[src/rtl/cache_pkg.sv]
// Shared types and default geometry for the n-way cache controller.
package cache_pkg;

    localparam int DEF_NUM_WAYS = 4;
    localparam int DEF_NUM_SETS = 8;

    typedef enum logic [1:0] {
        IDLE  = 2'd0,
        EVICT = 2'd1,
        FILL  = 2'd2
    } state_e;

endpackage

[src/rtl/plru_tree.sv]
// Per-set tree pseudo-LRU: storage, victim walk and access update.
// Node 0 is the root; children of node n are 2n+1 (left) and 2n+2 (right).
module plru_tree #(
    parameter int NUM_WAYS = 4,
    parameter int NUM_SETS = 8
) (
    input  logic                        clk,
    input  logic                        rst_n,
    input  logic [$clog2(NUM_SETS)-1:0] set_idx,
    input  logic                        update,
    input  logic [$clog2(NUM_WAYS)-1:0] update_way,
    output logic [$clog2(NUM_WAYS)-1:0] victim
);

    localparam int WAY_BITS = $clog2(NUM_WAYS);
    localparam int NODE_W   = WAY_BITS + 1;

    logic [NUM_WAYS-2:0] plru_q [NUM_SETS];
    logic [NUM_WAYS-2:0] plru_d [NUM_SETS];

    // Victim walk: a 0 bit steers left, a 1 bit steers right.
    always_comb begin
        logic [NUM_WAYS-2:0] row;
        logic [NODE_W-1:0]   node;
        logic                bit_val;
        row  = plru_q[set_idx];
        node = '0;
        for (int l = 0; l < WAY_BITS; l++) begin
            bit_val = 1'b0;
            for (int k = 0; k < NUM_WAYS - 1; k++) begin
                if (node == NODE_W'(k)) begin
                    bit_val = row[k];
                end
            end
            node = (node << 1) + NODE_W'(1) + NODE_W'(bit_val);
        end
        victim = WAY_BITS'(node - NODE_W'(NUM_WAYS - 1));
    end

    // Access update: every node on the path to update_way points away from it.
    always_comb begin
        logic [NUM_WAYS-2:0] row;
        logic [NODE_W-1:0]   node;
        logic [WAY_BITS-1:0] sh;
        logic                dir;
        row  = plru_q[set_idx];
        node = '0;
        sh   = update_way;
        for (int l = 0; l < WAY_BITS; l++) begin
            dir = sh[WAY_BITS-1];
            for (int k = 0; k < NUM_WAYS - 1; k++) begin
                if (node == NODE_W'(k)) begin
                    row[k] = ~dir;
                end
            end
            node = (node << 1) + NODE_W'(1) + NODE_W'(dir);
            sh   = sh << 1;
        end
        plru_d = plru_q;
        if (update) begin
            plru_d[set_idx] = row;
        end
    end

    // PLRU storage; cleared to all-zero on reset.
    always_ff @(posedge clk) begin
        if (!rst_n) begin
            for (int s = 0; s < NUM_SETS; s++) begin
                plru_q[s] <= '0;
            end
        end else begin
            plru_q <= plru_d;
        end
    end

endmodule

[src/rtl/cache_control_nway.sv]
// Control FSM for an n-way set-associative write-back cache.
// Hits complete in one cycle; misses optionally write back a dirty victim,
// then fill the line and return to IDLE where the request replays as a hit.
module cache_control_nway
    import cache_pkg::*;
#(
    parameter int NUM_WAYS = DEF_NUM_WAYS,
    parameter int NUM_SETS = DEF_NUM_SETS
) (
    input  logic                        clk,
    input  logic                        rst_n,
    input  logic                        mem_read,
    input  logic                        mem_write,
    input  logic [$clog2(NUM_SETS)-1:0] set_idx,
    input  logic [NUM_WAYS-1:0]         hit_vec,
    input  logic [NUM_WAYS-1:0]         valid_vec,
    input  logic [NUM_WAYS-1:0]         dirty_vec,
    input  logic                        pmem_resp,
    output logic                        mem_resp,
    output logic                        pmem_read,
    output logic                        pmem_write,
    output logic                        datainmux_sel,
    output logic                        addressmux_sel,
    output logic [$clog2(NUM_WAYS)-1:0] victim_way,
    output logic [NUM_WAYS-1:0]         data_we,
    output logic [NUM_WAYS-1:0]         tag_we,
    output logic [NUM_WAYS-1:0]         valid_we,
    output logic [NUM_WAYS-1:0]         dirty_we,
    output logic                        dirty_in
);

    localparam int WAY_BITS = $clog2(NUM_WAYS);

    state_e              state_q, state_d;
    logic [WAY_BITS-1:0] victim_way_q, victim_way_d;

    logic [WAY_BITS-1:0] plru_victim;
    logic [WAY_BITS-1:0] hit_way;
    logic [WAY_BITS-1:0] inv_way;
    logic [WAY_BITS-1:0] sel_way;
    logic                has_inv;
    logic                plru_update;
    logic [NUM_WAYS-1:0] victim_onehot;

    plru_tree #(
        .NUM_WAYS (NUM_WAYS),
        .NUM_SETS (NUM_SETS)
    ) u_plru (
        .clk        (clk),
        .rst_n      (rst_n),
        .set_idx    (set_idx),
        .update     (plru_update),
        .update_way (hit_way),
        .victim     (plru_victim)
    );

    // Encode the hit way and the lowest-index invalid way; an invalid way
    // is always preferred over the PLRU choice.
    always_comb begin
        hit_way = '0;
        inv_way = '0;
        for (int i = NUM_WAYS - 1; i >= 0; i--) begin
            if (hit_vec[i]) begin
                hit_way = WAY_BITS'(i);
            end
            if (!valid_vec[i]) begin
                inv_way = WAY_BITS'(i);
            end
        end
        has_inv       = ~&valid_vec;
        sel_way       = has_inv ? inv_way : plru_victim;
        victim_onehot = NUM_WAYS'(1) << victim_way_q;
    end

    // Next-state and output decode.
    always_comb begin
        state_d        = state_q;
        victim_way_d   = victim_way_q;
        plru_update    = 1'b0;
        mem_resp       = 1'b0;
        pmem_read      = 1'b0;
        pmem_write     = 1'b0;
        datainmux_sel  = 1'b0;
        addressmux_sel = 1'b0;
        data_we        = '0;
        tag_we         = '0;
        valid_we       = '0;
        dirty_we       = '0;
        dirty_in       = 1'b0;
        unique case (state_q)
            IDLE: begin
                if (mem_read || mem_write) begin
                    if (|hit_vec) begin
                        mem_resp    = 1'b1;
                        plru_update = 1'b1;
                        // A simultaneous read and write is handled as a write.
                        if (mem_write) begin
                            data_we       = hit_vec;
                            dirty_we      = hit_vec;
                            datainmux_sel = 1'b1;
                            dirty_in      = 1'b1;
                        end
                    end else begin
                        victim_way_d = sel_way;
                        if (valid_vec[sel_way] && dirty_vec[sel_way]) begin
                            state_d = EVICT;
                        end else begin
                            state_d = FILL;
                        end
                    end
                end
            end
            EVICT: begin
                pmem_write     = 1'b1;
                addressmux_sel = 1'b1;
                if (pmem_resp) begin
                    state_d = FILL;
                end
            end
            FILL: begin
                pmem_read = 1'b1;
                if (pmem_resp) begin
                    data_we  = victim_onehot;
                    tag_we   = victim_onehot;
                    valid_we = victim_onehot;
                    dirty_we = victim_onehot;
                    state_d  = IDLE;
                end
            end
            default: begin
                state_d = IDLE;
            end
        endcase
    end

    // State and victim registers.
    always_ff @(posedge clk) begin
        if (!rst_n) begin
            state_q      <= IDLE;
            victim_way_q <= '0;
        end else begin
            state_q      <= state_d;
            victim_way_q <= victim_way_d;
        end
    end

    assign victim_way = victim_way_q;

endmodule

[config.mk]
export PLATFORM = asap7
export DESIGN_NAME = cache_control_nway
export DESIGN_NICKNAME = d
export VERILOG_FILES = /design/src/rtl/cache_pkg.sv /design/src/rtl/plru_tree.sv /design/src/rtl/cache_control_nway.sv
export SDC_FILE = /design/constraint.sdc
export NUM_CORES = 1
export LEC_CHECK = 0
export ABC_AREA = 0
export BUFFER_PORTS_ARGS = -buffer_cell BUFx3_ASAP7_75t_R
export CORE_UTILIZATION = 50
export CORNER = TC
export CTS_CLUSTER_SIZE = 16
export DETAILED_ROUTE_END_ITERATION = 10
export PLACE_DENSITY = 0.78
export SLEW_MARGIN = 20
export SYNTH_ARGS = -nofsm -noshare
export SYNTH_HDL_FRONTEND = slang
export SYNTH_HIERARCHICAL = 1
export SYNTH_MINIMUM_KEEP_SIZE = 0
export SYNTH_SLANG_ARGS = --single-unit
export TNS_END_PERCENT = 50
[constraint.sdc]
# times in ps, capacitances in fF
create_clock -name clk -period 310 [get_ports clk]
set_clock_uncertainty 15 [all_clocks]
set_input_delay 15.5 -clock clk [delete_from_list [all_inputs] [get_ports clk]]
set_output_delay 15.5 -clock clk [all_outputs]
set_load 2 [all_outputs]
==> results of run 1 <==
-- worst min path at each step --
stage	to	from	cells after the start	slack (ps)
finish	state_q[1]$_SDFFE_PN0P_	pmem_resp	4	3
global route	state_q[1]$_SDFFE_PN0P_	pmem_resp	4	1
CTS	state_q[1]$_SDFFE_PN0P_	pmem_resp	4	2
global placement	state_q[0]$_SDFFE_PN0P_	pmem_resp	3	39
floorplan	victim_way[1]$_SDFFE_PN0P_	rst_n	1	4
detailed placement	state_q[0]$_SDFFE_PN0P_	pmem_resp	3	41
-- flip-flops by register name (all words and copies together) (netlist names) --
name	count
victim_way	2
u_plru/plru_q	24
state_q	2
-- worst max-delay path: stages, from the launching register on --
cell and delay [ps]:
DFFHQNx1_ASAP7_75t_R 66, NAND2x1_ASAP7_75t_R 10, OA211x2_ASAP7_75t_R 35, OR3x1_ASAP7_75t_R 33, AND2x2_ASAP7_75t_R 24, AOI21x1_ASAP7_75t_R 11
INVx1_ASAP7_75t_R 9, AO221x2_ASAP7_75t_R 42, AND2x2_ASAP7_75t_R 26, OAI21x1_ASAP7_75t_R 16, AND3x1_ASAP7_75t_R 26, AO21x2_ASAP7_75t_R 16
-- power by group through the flow --
stage	sequential, W	combinational, W	clock, W
2_1_floorplan	0.000118	0.0000384	0
3_3_place_gp	0.000118	0.0000575	0
3_5_place_dp	0.000118	0.0000578	0
4_1_cts	0.000113	0.0000610	0.0000454
5_1_grt	0.000113	0.0000639	0.0000479
6_report	0.000113	0.0000610	0.0000453
-- stage by stage --
| stage | cell area, um^2 | hold slack [ps] |
|---|---|---|
| global route | 32.8 | 1.07 |
| floorplan | 25.7 | 3.59 |
| finish | 32.8 | 2.67 |
| detailed placement | 31.3 | 40.9 |
| global placement | 31.3 | 39.5 |
| CTS | 32.8 | 1.87 |
-- layout make-up --
type,count,area [um^2],share of cell area
multi-input cells,147,14.5,0.442
flip-flops and latches,28,8.16,0.249
repair buffers,76,6.49,0.198
inverters,42,1.84,0.0560
well taps,52,1.52,0.0463
clock buffers,3,0.219,0.00667
clock inverters,1,0.0729,0.00222
-- kinds of logic after synthesis --
logic type      count (synthesis)
flops                          28
simple gates                   85
compound gates                 62
buf+inv                        57
-- metal layers --
layer / track usage / wire [um] / up-vias
M2: 0.174 / 201 / 1125
M1: - / - / 911
M7: 0 / 0 / -
M5: 0.0270 / 21 / 0
M4: 0.0187 / 52 / 26
M6: 0 / 0 / 0
M3: 0.167 / 262 / 132
-- what timing repair did --
action	in CTS	in global routing
resized for setup	0	1
hold buffers	16	0
endpoints found under the hold margin	19	0
setup endpoints to repair	3	4
pin swaps	0	11
-- cells in the mapped netlist --
cell,number
AND2x2_ASAP7_75t_R,17
AND2x4_ASAP7_75t_R,2
AND3x1_ASAP7_75t_R,19
AND4x1_ASAP7_75t_R,4
AND4x2_ASAP7_75t_R,1
AND5x1_ASAP7_75t_R,2
AO21x1_ASAP7_75t_R,23
AO21x2_ASAP7_75t_R,1
AO221x2_ASAP7_75t_R,1
AO32x1_ASAP7_75t_R,9
AOI211x1_ASAP7_75t_R,1
AOI21x1_ASAP7_75t_R,2
BUFx2_ASAP7_75t_R,12
BUFx3_ASAP7_75t_R,1
BUFx4f_ASAP7_75t_R,1
BUFx6f_ASAP7_75t_R,1
DFFHQNx1_ASAP7_75t_R,28
INVx1_ASAP7_75t_R,42
NAND2x1_ASAP7_75t_R,22
NOR2x1_ASAP7_75t_R,11
NOR2x2_ASAP7_75t_R,1
OA211x2_ASAP7_75t_R,18
OA21x2_ASAP7_75t_R,4
OA31x2_ASAP7_75t_R,1
OAI21x1_ASAP7_75t_R,2
OR2x2_ASAP7_75t_R,1
OR3x1_ASAP7_75t_R,3
OR3x2_ASAP7_75t_R,1
OR4x1_ASAP7_75t_R,1
==> insert_results.sql, run 1 <==
INSERT INTO impl_metrics (metric_group, metric, value, unit) VALUES
('global_route', 'wire_length_of_the_first_global_routing_pass', '891', 'um'),
('critical_path', 'cp-startpoint', 'u_plru/plru_q[12]$_SDFFE_PN0P_', ''),
('placed_design', 'global_placer_s_final_weighted_congestion', '0.568', ''),
('critical_path', 'endpoint_required_time_on_the_critical_path', '339', 'ps'),
('drt', 'detailedRoute.firstPassIterationCount', '4', ''),
('die', 'initial_core_util', '0.514', ''),
('critical_path', 'path_class', 'register to register', ''),
('power', 'clock_power_share', '0.207', ''),
('synthesis', 'mappedNetlistNets', '252', ''),
('final_layout', 'fin_util', '0.655', ''),
('synthesis', 'adder_cell_fraction_of_synth_area', '0', ''),
('critical_path', 'crit-reg2reg-launch', 'u_plru/plru_q[12]$_SDFFE_PN0P_', ''),
('die', 'floorplan.core_area', '50.0', 'um^2'),
('clock_network', 'tritoncts', 'done', ''),
('critical_path', 'setup.worst_path.start_class', 'register', ''),
('drt', 'viasPerCell', '6.29', ''),
('min_path', 'hold_class', 'input port to register', ''),
('synthesis', 'synth.cell_area', '25.7', 'um^2'),
('synthesis', 'postSynthRegisterBits', '28', ''),
('synthesis', 'netlist_top_cells_area', 'DFFHQNx1_ASAP7_75t_R 32%, OA211x2_ASAP7_75t_R 8.2%, AO21x1_ASAP7_75t_R 7.8%', ''),
('power', 'powerDensity', '6690', 'nW/um^2'),
('clock_network', 'total_cts_buffers', '3', ''),
('global_route', 'track_usage', '0.0801', ''),
('die', 'placementRows', '26', ''),
('placed_design', 'detailed_place_hpwl', '405', 'um'),
('clock_network', 'cts_buffer_depth', '2', ''),
('power', 'total_power', '0.000219', 'W'),
('power', 'power_frac_seq', '0.515', ''),
('sta', 'rsz0062_at_grt', 'true', ''),
('final_layout', 'area_delta_synth_final', '27.5', '%'),
('sta', 'fin_tns_setup', '-55.0', 'ps'),
('sta', 'drv_slew', '0', ''),
('drt', 'first_iter_violations', '73', ''),
('synthesis', 'synth.yosys.seq_area_share', '0.318', ''),
('sta', 'slew_at_the_pin_with_the_worst_max_slew_slack', '70.4', 'ps'),
('clock_network', 'cts-htree-levels', '1', ''),
('clock_network', 'cts_setup_buffers', '0', ''),
('drt', 'routed_wirelength', '537', 'um'),
('clock_network', 'clockRootBuffer', 'BUFx2_ASAP7_75t_R', ''),
('sta', 'finalCritPeriodShare', '1.10', ''),
('die', 'chipHeight', '9.17', 'um'),
('placed_design', 'dp_slack', '-26.3', 'ps'),
('outcome', 'run_status', 'finished, violations left', ''),
('critical_path', 'critPathArrivalTime', '370', 'ps'),
('power', 'vdd.ir_drop.worst', '1.76', 'mV'),
('synthesis', 'synth-compound-area-share', '0.260', ''),
('global_route', 'grt_overflow_total', '0', ''),
('sta', 'timing.slew.headroom', '0.780', ''),
('final_layout', 'layout_net_count', '318', ''),
('final_layout', 'final_cell_mix', '60 x BUFx3_ASAP7_75t_R, 42 x INVx1_ASAP7_75t_R, 28 x DFFHQNx1_ASAP7_75t_R', ''),
('clock_network', 'worst_skew_pair.late_latency', '54', 'ps'),
('power', 'power.internal', '0.000154', 'W'),
('sta', 'final-setup-viol-count', '3', ''),
('final_layout', 'layout_cell_share_with_drive_strength_beyond_1', '0.431', ''),
('final_layout', 'nFillCells', '273', ''),
('critical_path', 'worstRegToRegCells', '11', ''),
('synthesis', 'post_synth_xor_area_fraction', '0', ''),
('sta', 'final_period_minus_worst_setup_slack', '341', 'ps'),
('drt', 'final_antenna_net_count', '0', ''),
('synthesis', 'post_synth_inst_count', '232', ''),
('final_layout', 'antennaDiodeCount', '0', ''),
('sta', 'max_freq', '2.93', 'GHz'),
('synthesis', 'number_of_warnings_printed_during_yosys_synthesis', '33', ''),
('sta', 'final.setup.worst_slack', '-31.5', 'ps'),
('drt', 'drt_drc_violations_left', '0', ''),
('outcome', 'violations', 'negative setup slack', ''),
('critical_path', 'worst_setup_path_endpoint', 'state_q[1]$_SDFFE_PN0P_', ''),
('synthesis', 'post_synth_and_or_nand_nor_area_fraction', '0.303', ''),
('synthesis', 'synth_area_per_cell', '0.111', 'um^2'),
('power', 'power_leakage', '32.0', 'nW'),
('die', 'die_area', '84.1', 'um^2');
(Power assumes the default switching activity.)
==> inputs of run 2 (changes only) <==
- TNS_END_PERCENT: 50 -> default
==> insert_results.sql, run 2 (synthesis gave the netlist of run 1 again) <==
INSERT INTO impl_metrics (metric_group, metric, value, unit) VALUES
('sta', 'final_period_minus_worst_setup_slack', '344', 'ps'),
('flow_run', 'max-cap-violations', '0', ''),
('critical_path', 'critical-path-slowest-cell', 'DFFHQNx1_ASAP7_75t_R', ''),
('critical_path', 'crit_path_cell_trace', 'NAND2x1 > OA211x2 > OR3x1 > AND2x2 > AOI21x1 > INVx1 > AO221x2 > AND2x2 > OAI21x1 > AND3x1 > AO21x2', ''),
('critical_path', 'crit-reg2reg-launch', 'u_plru/plru_q[0]$_SDFFE_PN0P_', ''),
('final_layout', 'final_cell_mix', '61 x BUFx3_ASAP7_75t_R, 42 x INVx1_ASAP7_75t_R, 28 x DFFHQNx1_ASAP7_75t_R', ''),
('final_layout', 'largest_register_ffs', '24', ''),
('global_route', 'track_usage', '0.0800', ''),
('final_layout', 'multi_input_area', '14.5', 'um^2'),
('clock_network', 'cts_setup_buffers', '0', ''),
('clock_network', 'tritoncts_num_sinks', '28', ''),
('power', 'power.internal', '0.000158', 'W'),
('global_route', 'first_global_vias', '2067', ''),
('die', 'floorplan.die.width', '9.17', 'um'),
('sta', 'max_freq', '2.91', 'GHz'),
('final_layout', 'antennaDiodeCount', '0', ''),
('critical_path', 'path_class', 'register to register', ''),
('final_layout', 'regArea', '8.16', 'um^2'),
('critical_path', 'reg2reg_setup_slack', '-34', 'ps'),
('critical_path', 'setup.worst_path.start_class', 'register', ''),
('sta', 'fin_tns_setup', '-61.4', 'ps'),
('clock_network', 'worst_skew_pair.late_latency', '52', 'ps'),
('die', 'initial_core_util', '0.514', ''),
('final_layout', 'layout_cell_share_with_drive_strength_beyond_1', '0.429', ''),
('power', 'comb_power_share', '0.275', ''),
('die', 'die_area', '84.1', 'um^2'),
('sta', 'slew_at_the_pin_with_the_worst_max_slew_slack', '68.0', 'ps'),
('power', 'power_leakage', '31.8', 'nW'),
('critical_path', 'critPathArrivalTime', '371', 'ps'),
('drt', 'first_iter_violations', '28', ''),
('min_path', 'hold-path-endpoint', 'u_plru/plru_q[8]$_SDFFE_PN0P_', ''),
('power', 'powerDensity', '6800', 'nW/um^2'),
('sta', 'drv_slew', '0', ''),
('sta', 'final.setup.worst_slack', '-34.1', 'ps'),
('final_layout', 'largest-register', 'u_plru/plru_q', ''),
('power', 'p_switching', '0.0000644', 'W'),
('sta', 'rsz0062_at_grt', 'true', ''),
('critical_path', 'crit_top_cell', 'AND2x2_ASAP7_75t_R', ''),
('critical_path', 'endpoint_required_time_on_the_critical_path', '337', 'ps'),
('final_layout', 'fin_util', '0.653', ''),
('sta', 'timing.slew.headroom', '0.788', ''),
('power', 'vdd.ir_drop.worst', '1.88', 'mV'),
('placed_design', 'detailed_place_hpwl', '405', 'um'),
('critical_path', 'capture_point_of_the_worst_reg_to_reg_path', 'state_q[1]$_SDFFE_PN0P_', ''),
('clock_network', 'cts_buffer_depth', '2', ''),
('min_path', 'timing.hold.worst_path_depth', '4', ''),
('critical_path', 'critPathMaxFanout', '5', ''),
('final_layout', 'final_cells', '348', ''),
('sta', 'finalCritPeriodShare', '1.11', ''),
('power', 'power_frac_seq', '0.508', ''),
('drt', 'final_antenna_net_count', '0', ''),
('die', 'placementRows', '26', ''),
('global_route', 'grt_overflow_total', '0', ''),
('final_layout', 'most_common_cell_after_layout_fill_and_taps_aside', 'BUFx3_ASAP7_75t_R', ''),
('sta', 'final-setup-viol-count', '3', ''),
('clock_network', 'post_cts_resize_count', '0', ''),
('clock_network', 'clockRootBuffer', 'BUFx2_ASAP7_75t_R', ''),
('clock_network', 'cts.clk_slew.worst_paths', '48', 'ps'),
('placed_design', 'global_placer_s_final_weighted_congestion', '0.536', ''),
('die', 'top_level_ports', '44', ''),
('min_path', 'hold_class', 'input port to register', ''),
('clock_network', 'tritoncts', 'done', ''),
('die', 'chipHeight', '9.17', 'um'),
('drt', 'viasPerCell', '6.40', ''),
('drt', 'drt_drc_violations_left', '0', ''),
('placed_design', 'placed_cells_incl_taps', '330', ''),
('final_layout', 'area_delta_synth_final', '27.2', '%'),
('global_route', 'grt_start_max_net_pins', '32', ''),
('critical_path', 'cp_slowest_stage_delay', '66', 'ps'),
('placed_design', 'buffer_ports.inserted', '43', ''),
('power', 'clock_power_share', '0.217', ''),
('die', 'floorplan.core_area', '50.0', 'um^2'),
('drt', 'detailedRoute.firstPassIterationCount', '3', ''),
('critical_path', 'worstRegToRegCells', '11', ''),
('clock_network', 'total_cts_buffers', '3', ''),
('sta', 'report.final.hold_viol_count', '0', ''),
('min_path', 'worst_hold_startpoint', 'set_idx[1]', ''),
('drt', 'avgRoutedWirePerCell', '1.59', 'um'),
('global_route', 'wire_length_of_the_first_global_routing_pass', '888', 'um'),
('drt', 'routed_wirelength', '553', 'um'),
('outcome', 'run_status', 'finished, violations left', ''),
('power', 'netSwitchingFraction', '0.290', ''),
('critical_path', 'critical_path.endpoint_type', 'register', ''),
('clock_network', 'cts-htree-levels', '1', ''),
('drt', 'vias', '2227', ''),
('final_layout', 'nFillCells', '279', ''),
('outcome', 'violations', 'negative setup slack', ''),
('final_layout', 'layout_net_count', '317', '');
## run 2: cell types whose count changed in the layout (fill, tap and decap cells not counted), sizes merged
cell,previous run,this run
INV,43,42
## run 2: stage by stage
stage	setup slack, ps	instance area [um^2]	hold slack (ps)	total power (W)
floorplan	-21.6	25.7	3.59	0.000156
global placement	-21.6	31.3	39.7	0.000175
detailed placement	-27.3	31.3	39.9	0.000176
CTS	-30.4	32.6	0.437	0.000222
global route	-42.1	32.7	2.19	0.000228
finish	-34.1	32.7	1.92	0.000222
## run 2: layout make-up
class                   count  area share
flip-flops and latches     28       0.250
well taps                  52      0.0464
multi-input cells         147       0.443
clock buffers               4      0.0103
inverters                  42      0.0562
repair buffers             75       0.194
## run 2: how the worst max path moves through the flow
stage | endpoint | startpoint | cells after the start | slack (ps)
floorplan | state_q[1]$_SDFFE_PN0P_ | u_plru/plru_q[12]$_SDFFE_PN0P_ | 11 | -22
detailed placement | state_q[1]$_SDFFE_PN0P_ | u_plru/plru_q[12]$_SDFFE_PN0P_ | 11 | -27
CTS | state_q[1]$_SDFFE_PN0P_ | u_plru/plru_q[0]$_SDFFE_PN0P_ | 11 | -30
global placement | state_q[1]$_SDFFE_PN0P_ | u_plru/plru_q[12]$_SDFFE_PN0P_ | 11 | -22
finish | state_q[1]$_SDFFE_PN0P_ | u_plru/plru_q[0]$_SDFFE_PN0P_ | 11 | -34
global route | state_q[1]$_SDFFE_PN0P_ | u_plru/plru_q[15]$_SDFFE_PN0P_ | 11 | -42
## run 2: power by group through the flow
stage | logic (W) | clock network (W) | registers (W)
2_1_floorplan | 0.0000384 | 0 | 0.000118
3_3_place_gp | 0.0000576 | 0 | 0.000118
3_5_place_dp | 0.0000579 | 0 | 0.000118
4_1_cts | 0.0000607 | 0.0000487 | 0.000113
5_1_grt | 0.0000638 | 0.0000514 | 0.000113
6_report | 0.0000611 | 0.0000483 | 0.000113
## run 2: repair_timing
item,in CTS,in global routing
pin swaps,0,5
endpoints found under the hold margin,12,1
setup endpoints to repair,3,3
hold buffers,13,1
## run 2: per-layer routing
| metal | up-vias | wire length, um | global-route usage |
|---|---|---|---|
| M7 | - | 0 | 0 |
| M6 | 0 | 0 | 0 |
| M5 | 0 | 13 | 0.0155 |
| M4 | 31 | 38 | 0.0158 |
| M3 | 121 | 281 | 0.176 |
| M2 | 1166 | 219 | 0.175 |
| M1 | 909 | - | - |
## run 2: worst max-delay path, delay by kind of cell (launching register included)
kind	cells	cell delay (ps)
buf+inv	1	9
simple gates	5	122
flops	1	66
compound gates	5	122
==> inputs of run 3 (changes only) <==
--- a/config.mk
+++ b/config.mk
@@ -8,9 +8,8 @@
 export ABC_AREA = 0
 export BUFFER_PORTS_ARGS = -buffer_cell BUFx3_ASAP7_75t_R
-export CORE_UTILIZATION = 50
+export CORE_UTILIZATION = 39
 export CORNER = TC
 export CTS_CLUSTER_SIZE = 16
 export DETAILED_ROUTE_END_ITERATION = 10
-export PLACE_DENSITY = 0.78
 export SLEW_MARGIN = 20
 export SYNTH_ARGS = -nofsm -noshare
--- a/constraint.sdc
+++ b/constraint.sdc
@@ -4,3 +4,3 @@
 set_input_delay 15.5 -clock clk [delete_from_list [all_inputs] [get_ports clk]]
 set_output_delay 15.5 -clock clk [all_outputs]
-set_load 2 [all_outputs]
+set_load 10 [all_outputs]
==> insert_results.sql, run 3 (synthesis gave the netlist of run 1 again) <==
INSERT INTO impl_metrics (metric_group, metric, value, unit) VALUES
('sta', 'timing.slew.headroom', '0.785', ''),
('clock_network', 'cts-htree-levels', '1', ''),
('sta', 'slew_at_the_pin_with_the_worst_max_slew_slack', '69.0', 'ps'),
('sta', 'final_period_minus_worst_setup_slack', '343', 'ps'),
('die', 'chipHeight', '10.1', 'um'),
('clock_network', 'clockRootBuffer', 'BUFx2_ASAP7_75t_R', ''),
('drt', 'final_antenna_net_count', '0', ''),
('global_route', 'first_global_vias', '2073', ''),
('power', 'power_leakage', '32.8', 'nW'),
('global_route', 'wire_length_of_the_first_global_routing_pass', '933', 'um'),
('final_layout', 'area_delta_synth_final', '29.9', '%'),
('outcome', 'violations', 'negative setup slack', ''),
('die', 'floorplan.die.width', '10.1', 'um'),
('power', 'total_power', '0.000235', 'W'),
('sta', 'max_freq', '2.91', 'GHz'),
('critical_path', 'crit_path_cell_trace', 'NAND2x1 > OA211x2 > OR3x1 > AND2x2 > AOI21x1 > INVx1 > AO221x2 > AND2x4 > OAI21x1 > AND3x1 > AO21x2', ''),
('final_layout', 'layout_cell_share_with_drive_strength_beyond_1', '0.468', ''),
('global_route', 'grt_start_max_net_pins', '32', ''),
('power', 'powerDensity', '7040', 'nW/um^2'),
('drt', 'wl_m2', '231', 'um'),
('final_layout', 'regArea', '8.16', 'um^2'),
('critical_path', 'path_class', 'register to register', ''),
('drt', 'routed_length_on_m4', '39', 'um'),
('drt', 'avgRoutedWirePerCell', '1.63', 'um'),
('critical_path', 'largest_delay_share_family_worst_path', 'compound AO/OA/AOI/OAI gates', ''),
('power', 'vdd.ir_drop.worst', '1.97', 'mV'),
('final_layout', 'multi_input_area', '14.7', 'um^2'),
('critical_path', 'critical_path.endpoint_type', 'register', ''),
('drt', 'viasPerCell', '6.20', ''),
('sta', 'rsz0062_at_grt', 'true', ''),
('placed_design', 'placed_cells_incl_taps', '338', ''),
('clock_network', 'tritoncts', 'done', ''),
('critical_path', 'timing.critical_path.buf_inv', '1', ''),
('final_layout', 'final_cells', '357', ''),
('critical_path', 'critPathArrivalTime', '372', 'ps'),
('sta', 'fin_tns_setup', '-64.8', 'ps'),
('critical_path', 'critPathMaxFanout', '5', ''),
('sta', 'report.final.hold_viol_count', '0', ''),
('die', 'initial_core_util', '0.408', ''),
('outcome', 'run_status', 'finished, violations left', ''),
('drt', 'detailedRoute.firstPassIterationCount', '4', ''),
('clock_network', 'cts.clk_slew.worst_paths', '51', 'ps'),
('global_route', 'track_usage', '0.0716', ''),
('final_layout', 'most_common_cell_after_layout_fill_and_taps_aside', 'BUFx3_ASAP7_75t_R', ''),
('die', 'floorplan.core_area', '63.0', 'um^2'),
('clock_network', 'tritoncts_num_sinks', '28', ''),
('drt', 'vias', '2215', ''),
('final_layout', 'nFillCells', '377', ''),
('sta', 'drv_slew', '0', ''),
('die', 'die_area', '102', 'um^2'),
('drt', 'drt_drc_violations_left', '0', ''),
('critical_path', 'critical-path-slowest-cell', 'DFFHQNx1_ASAP7_75t_R', ''),
('sta', 'finalCritPeriodShare', '1.11', ''),
('clock_network', 'worst_skew_pair.late_latency', '54', 'ps'),
('placed_design', 'global_placer_s_final_weighted_congestion', '0.530', ''),
('final_layout', 'layout_net_count', '320', ''),
('placed_design', 'buffer_ports.inserted', '43', ''),
('die', 'placementRows', '29', ''),
('final_layout', 'largest-register', 'u_plru/plru_q', ''),
('drt', 'routed_wirelength', '583', 'um'),
('placed_design', 'detailed_place_hpwl', '436', 'um'),
('critical_path', 'cp_slowest_stage_delay', '66', 'ps'),
('drt', 'm3_routed_wirelength', '285', 'um'),
('sta', 'final.setup.worst_slack', '-33.1', 'ps'),
('die', 'top_level_ports', '44', ''),
('critical_path', 'setup.worst_path.start_class', 'register', ''),
('sta', 'final-setup-viol-count', '3', ''),
('clock_network', 'cts_buffer_depth', '2', ''),
('min_path', 'hold_class', 'input port to register', ''),
('final_layout', 'largest_register_ffs', '24', ''),
('flow_run', 'max-cap-violations', '0', ''),
('clock_network', 'total_cts_buffers', '3', ''),
('global_route', 'grt_overflow_total', '0', ''),
('critical_path', 'endpoint_required_time_on_the_critical_path', '339', 'ps'),
('final_layout', 'final_cell_mix', '64 x BUFx3_ASAP7_75t_R, 40 x INVx1_ASAP7_75t_R, 28 x DFFHQNx1_ASAP7_75t_R', ''),
('final_layout', 'antennaDiodeCount', '0', ''),
('drt', 'first_iter_violations', '53', '');
-- run 3: power breakdown --
group / internal, W / switching (W) / total (W) / leakage [nW]
combinational: 0.0000326 / 0.0000399 / 0.0000726 / 26.3
clock: 0.0000160 / 0.0000338 / 0.0000497 / 0.341
sequential: 0.000111 / 0.00000180 / 0.000113 / 6.18
-- run 3: path summary, 6_finish.rpt --
check | from | end | slack, ps | cells past startpoint
worst max-delay path | u_plru/plru_q[0]$_SDFFE_PN0P_ | state_q[1]$_SDFFE_PN0P_ | -33 | 11
worst min-delay path | set_idx[1] | u_plru/plru_q[8]$_SDFFE_PN0P_ | 2 | 4
worst min register to register | u_plru/plru_q[13]$_SDFFE_PN0P_ | u_plru/plru_q[13]$_SDFFE_PN0P_ | 51 | 2
worst max register to register | u_plru/plru_q[0]$_SDFFE_PN0P_ | state_q[1]$_SDFFE_PN0P_ | -33 | 11
-- run 3: per-layer routing --
layer | part of all wire | track usage | vias up
M1 | - | - | 915
M2 | 0.40 | 0.158 | 1159
M3 | 0.49 | 0.149 | 106
M4 | 0.067 | 0.0187 | 35
M5 | 0.046 | 0.0199 | 0
M6 | 0 | 0 | 0
M7 | 0 | 0 | -
-- run 3: worst register-to-register path, stage delays in order (launching register included) --
cell                  delay, ps
DFFHQNx1_ASAP7_75t_R         66
NAND2x1_ASAP7_75t_R          11
OA211x2_ASAP7_75t_R          36
OR3x1_ASAP7_75t_R            33
AND2x2_ASAP7_75t_R           24
AOI21x1_ASAP7_75t_R          11
INVx1_ASAP7_75t_R             9
AO221x2_ASAP7_75t_R          44
AND2x4_ASAP7_75t_R           25
OAI21x1_ASAP7_75t_R          15
AND3x1_ASAP7_75t_R           27
AO21x2_ASAP7_75t_R           17
-- run 3: what timing repair did --
item | 4_1_cts | 5_1_grt
setup endpoints to repair | 3 | 3
hold buffers | 13 | 1
pin swaps | 1 | 13
gates resized for setup | 0 | 2
endpoints found under the hold margin | 13 | 1
setup buffers | 0 | 1
-- run 3: cell type report --
type / count / area share
clock buffers: 4 / 0.0100
inverters: 42 / 0.0559
multi-input cells: 147 / 0.441
flip-flops and latches: 28 / 0.245
well taps: 58 / 0.0507
repair buffers: 78 / 0.198
-- run 3: metrics by stage --
stage,area [um^2],setup WS [ps],hold slack (ps),utilization
floorplan,25.9,-21.6,3.59,-
global placement,31.8,-23.0,40.6,0.505
detailed placement,31.8,-27.0,40.9,0.505
CTS,33.1,-31.2,0.116,0.526
global route,33.4,-41.8,0.782,0.530
finish,33.4,-33.1,1.56,0.530
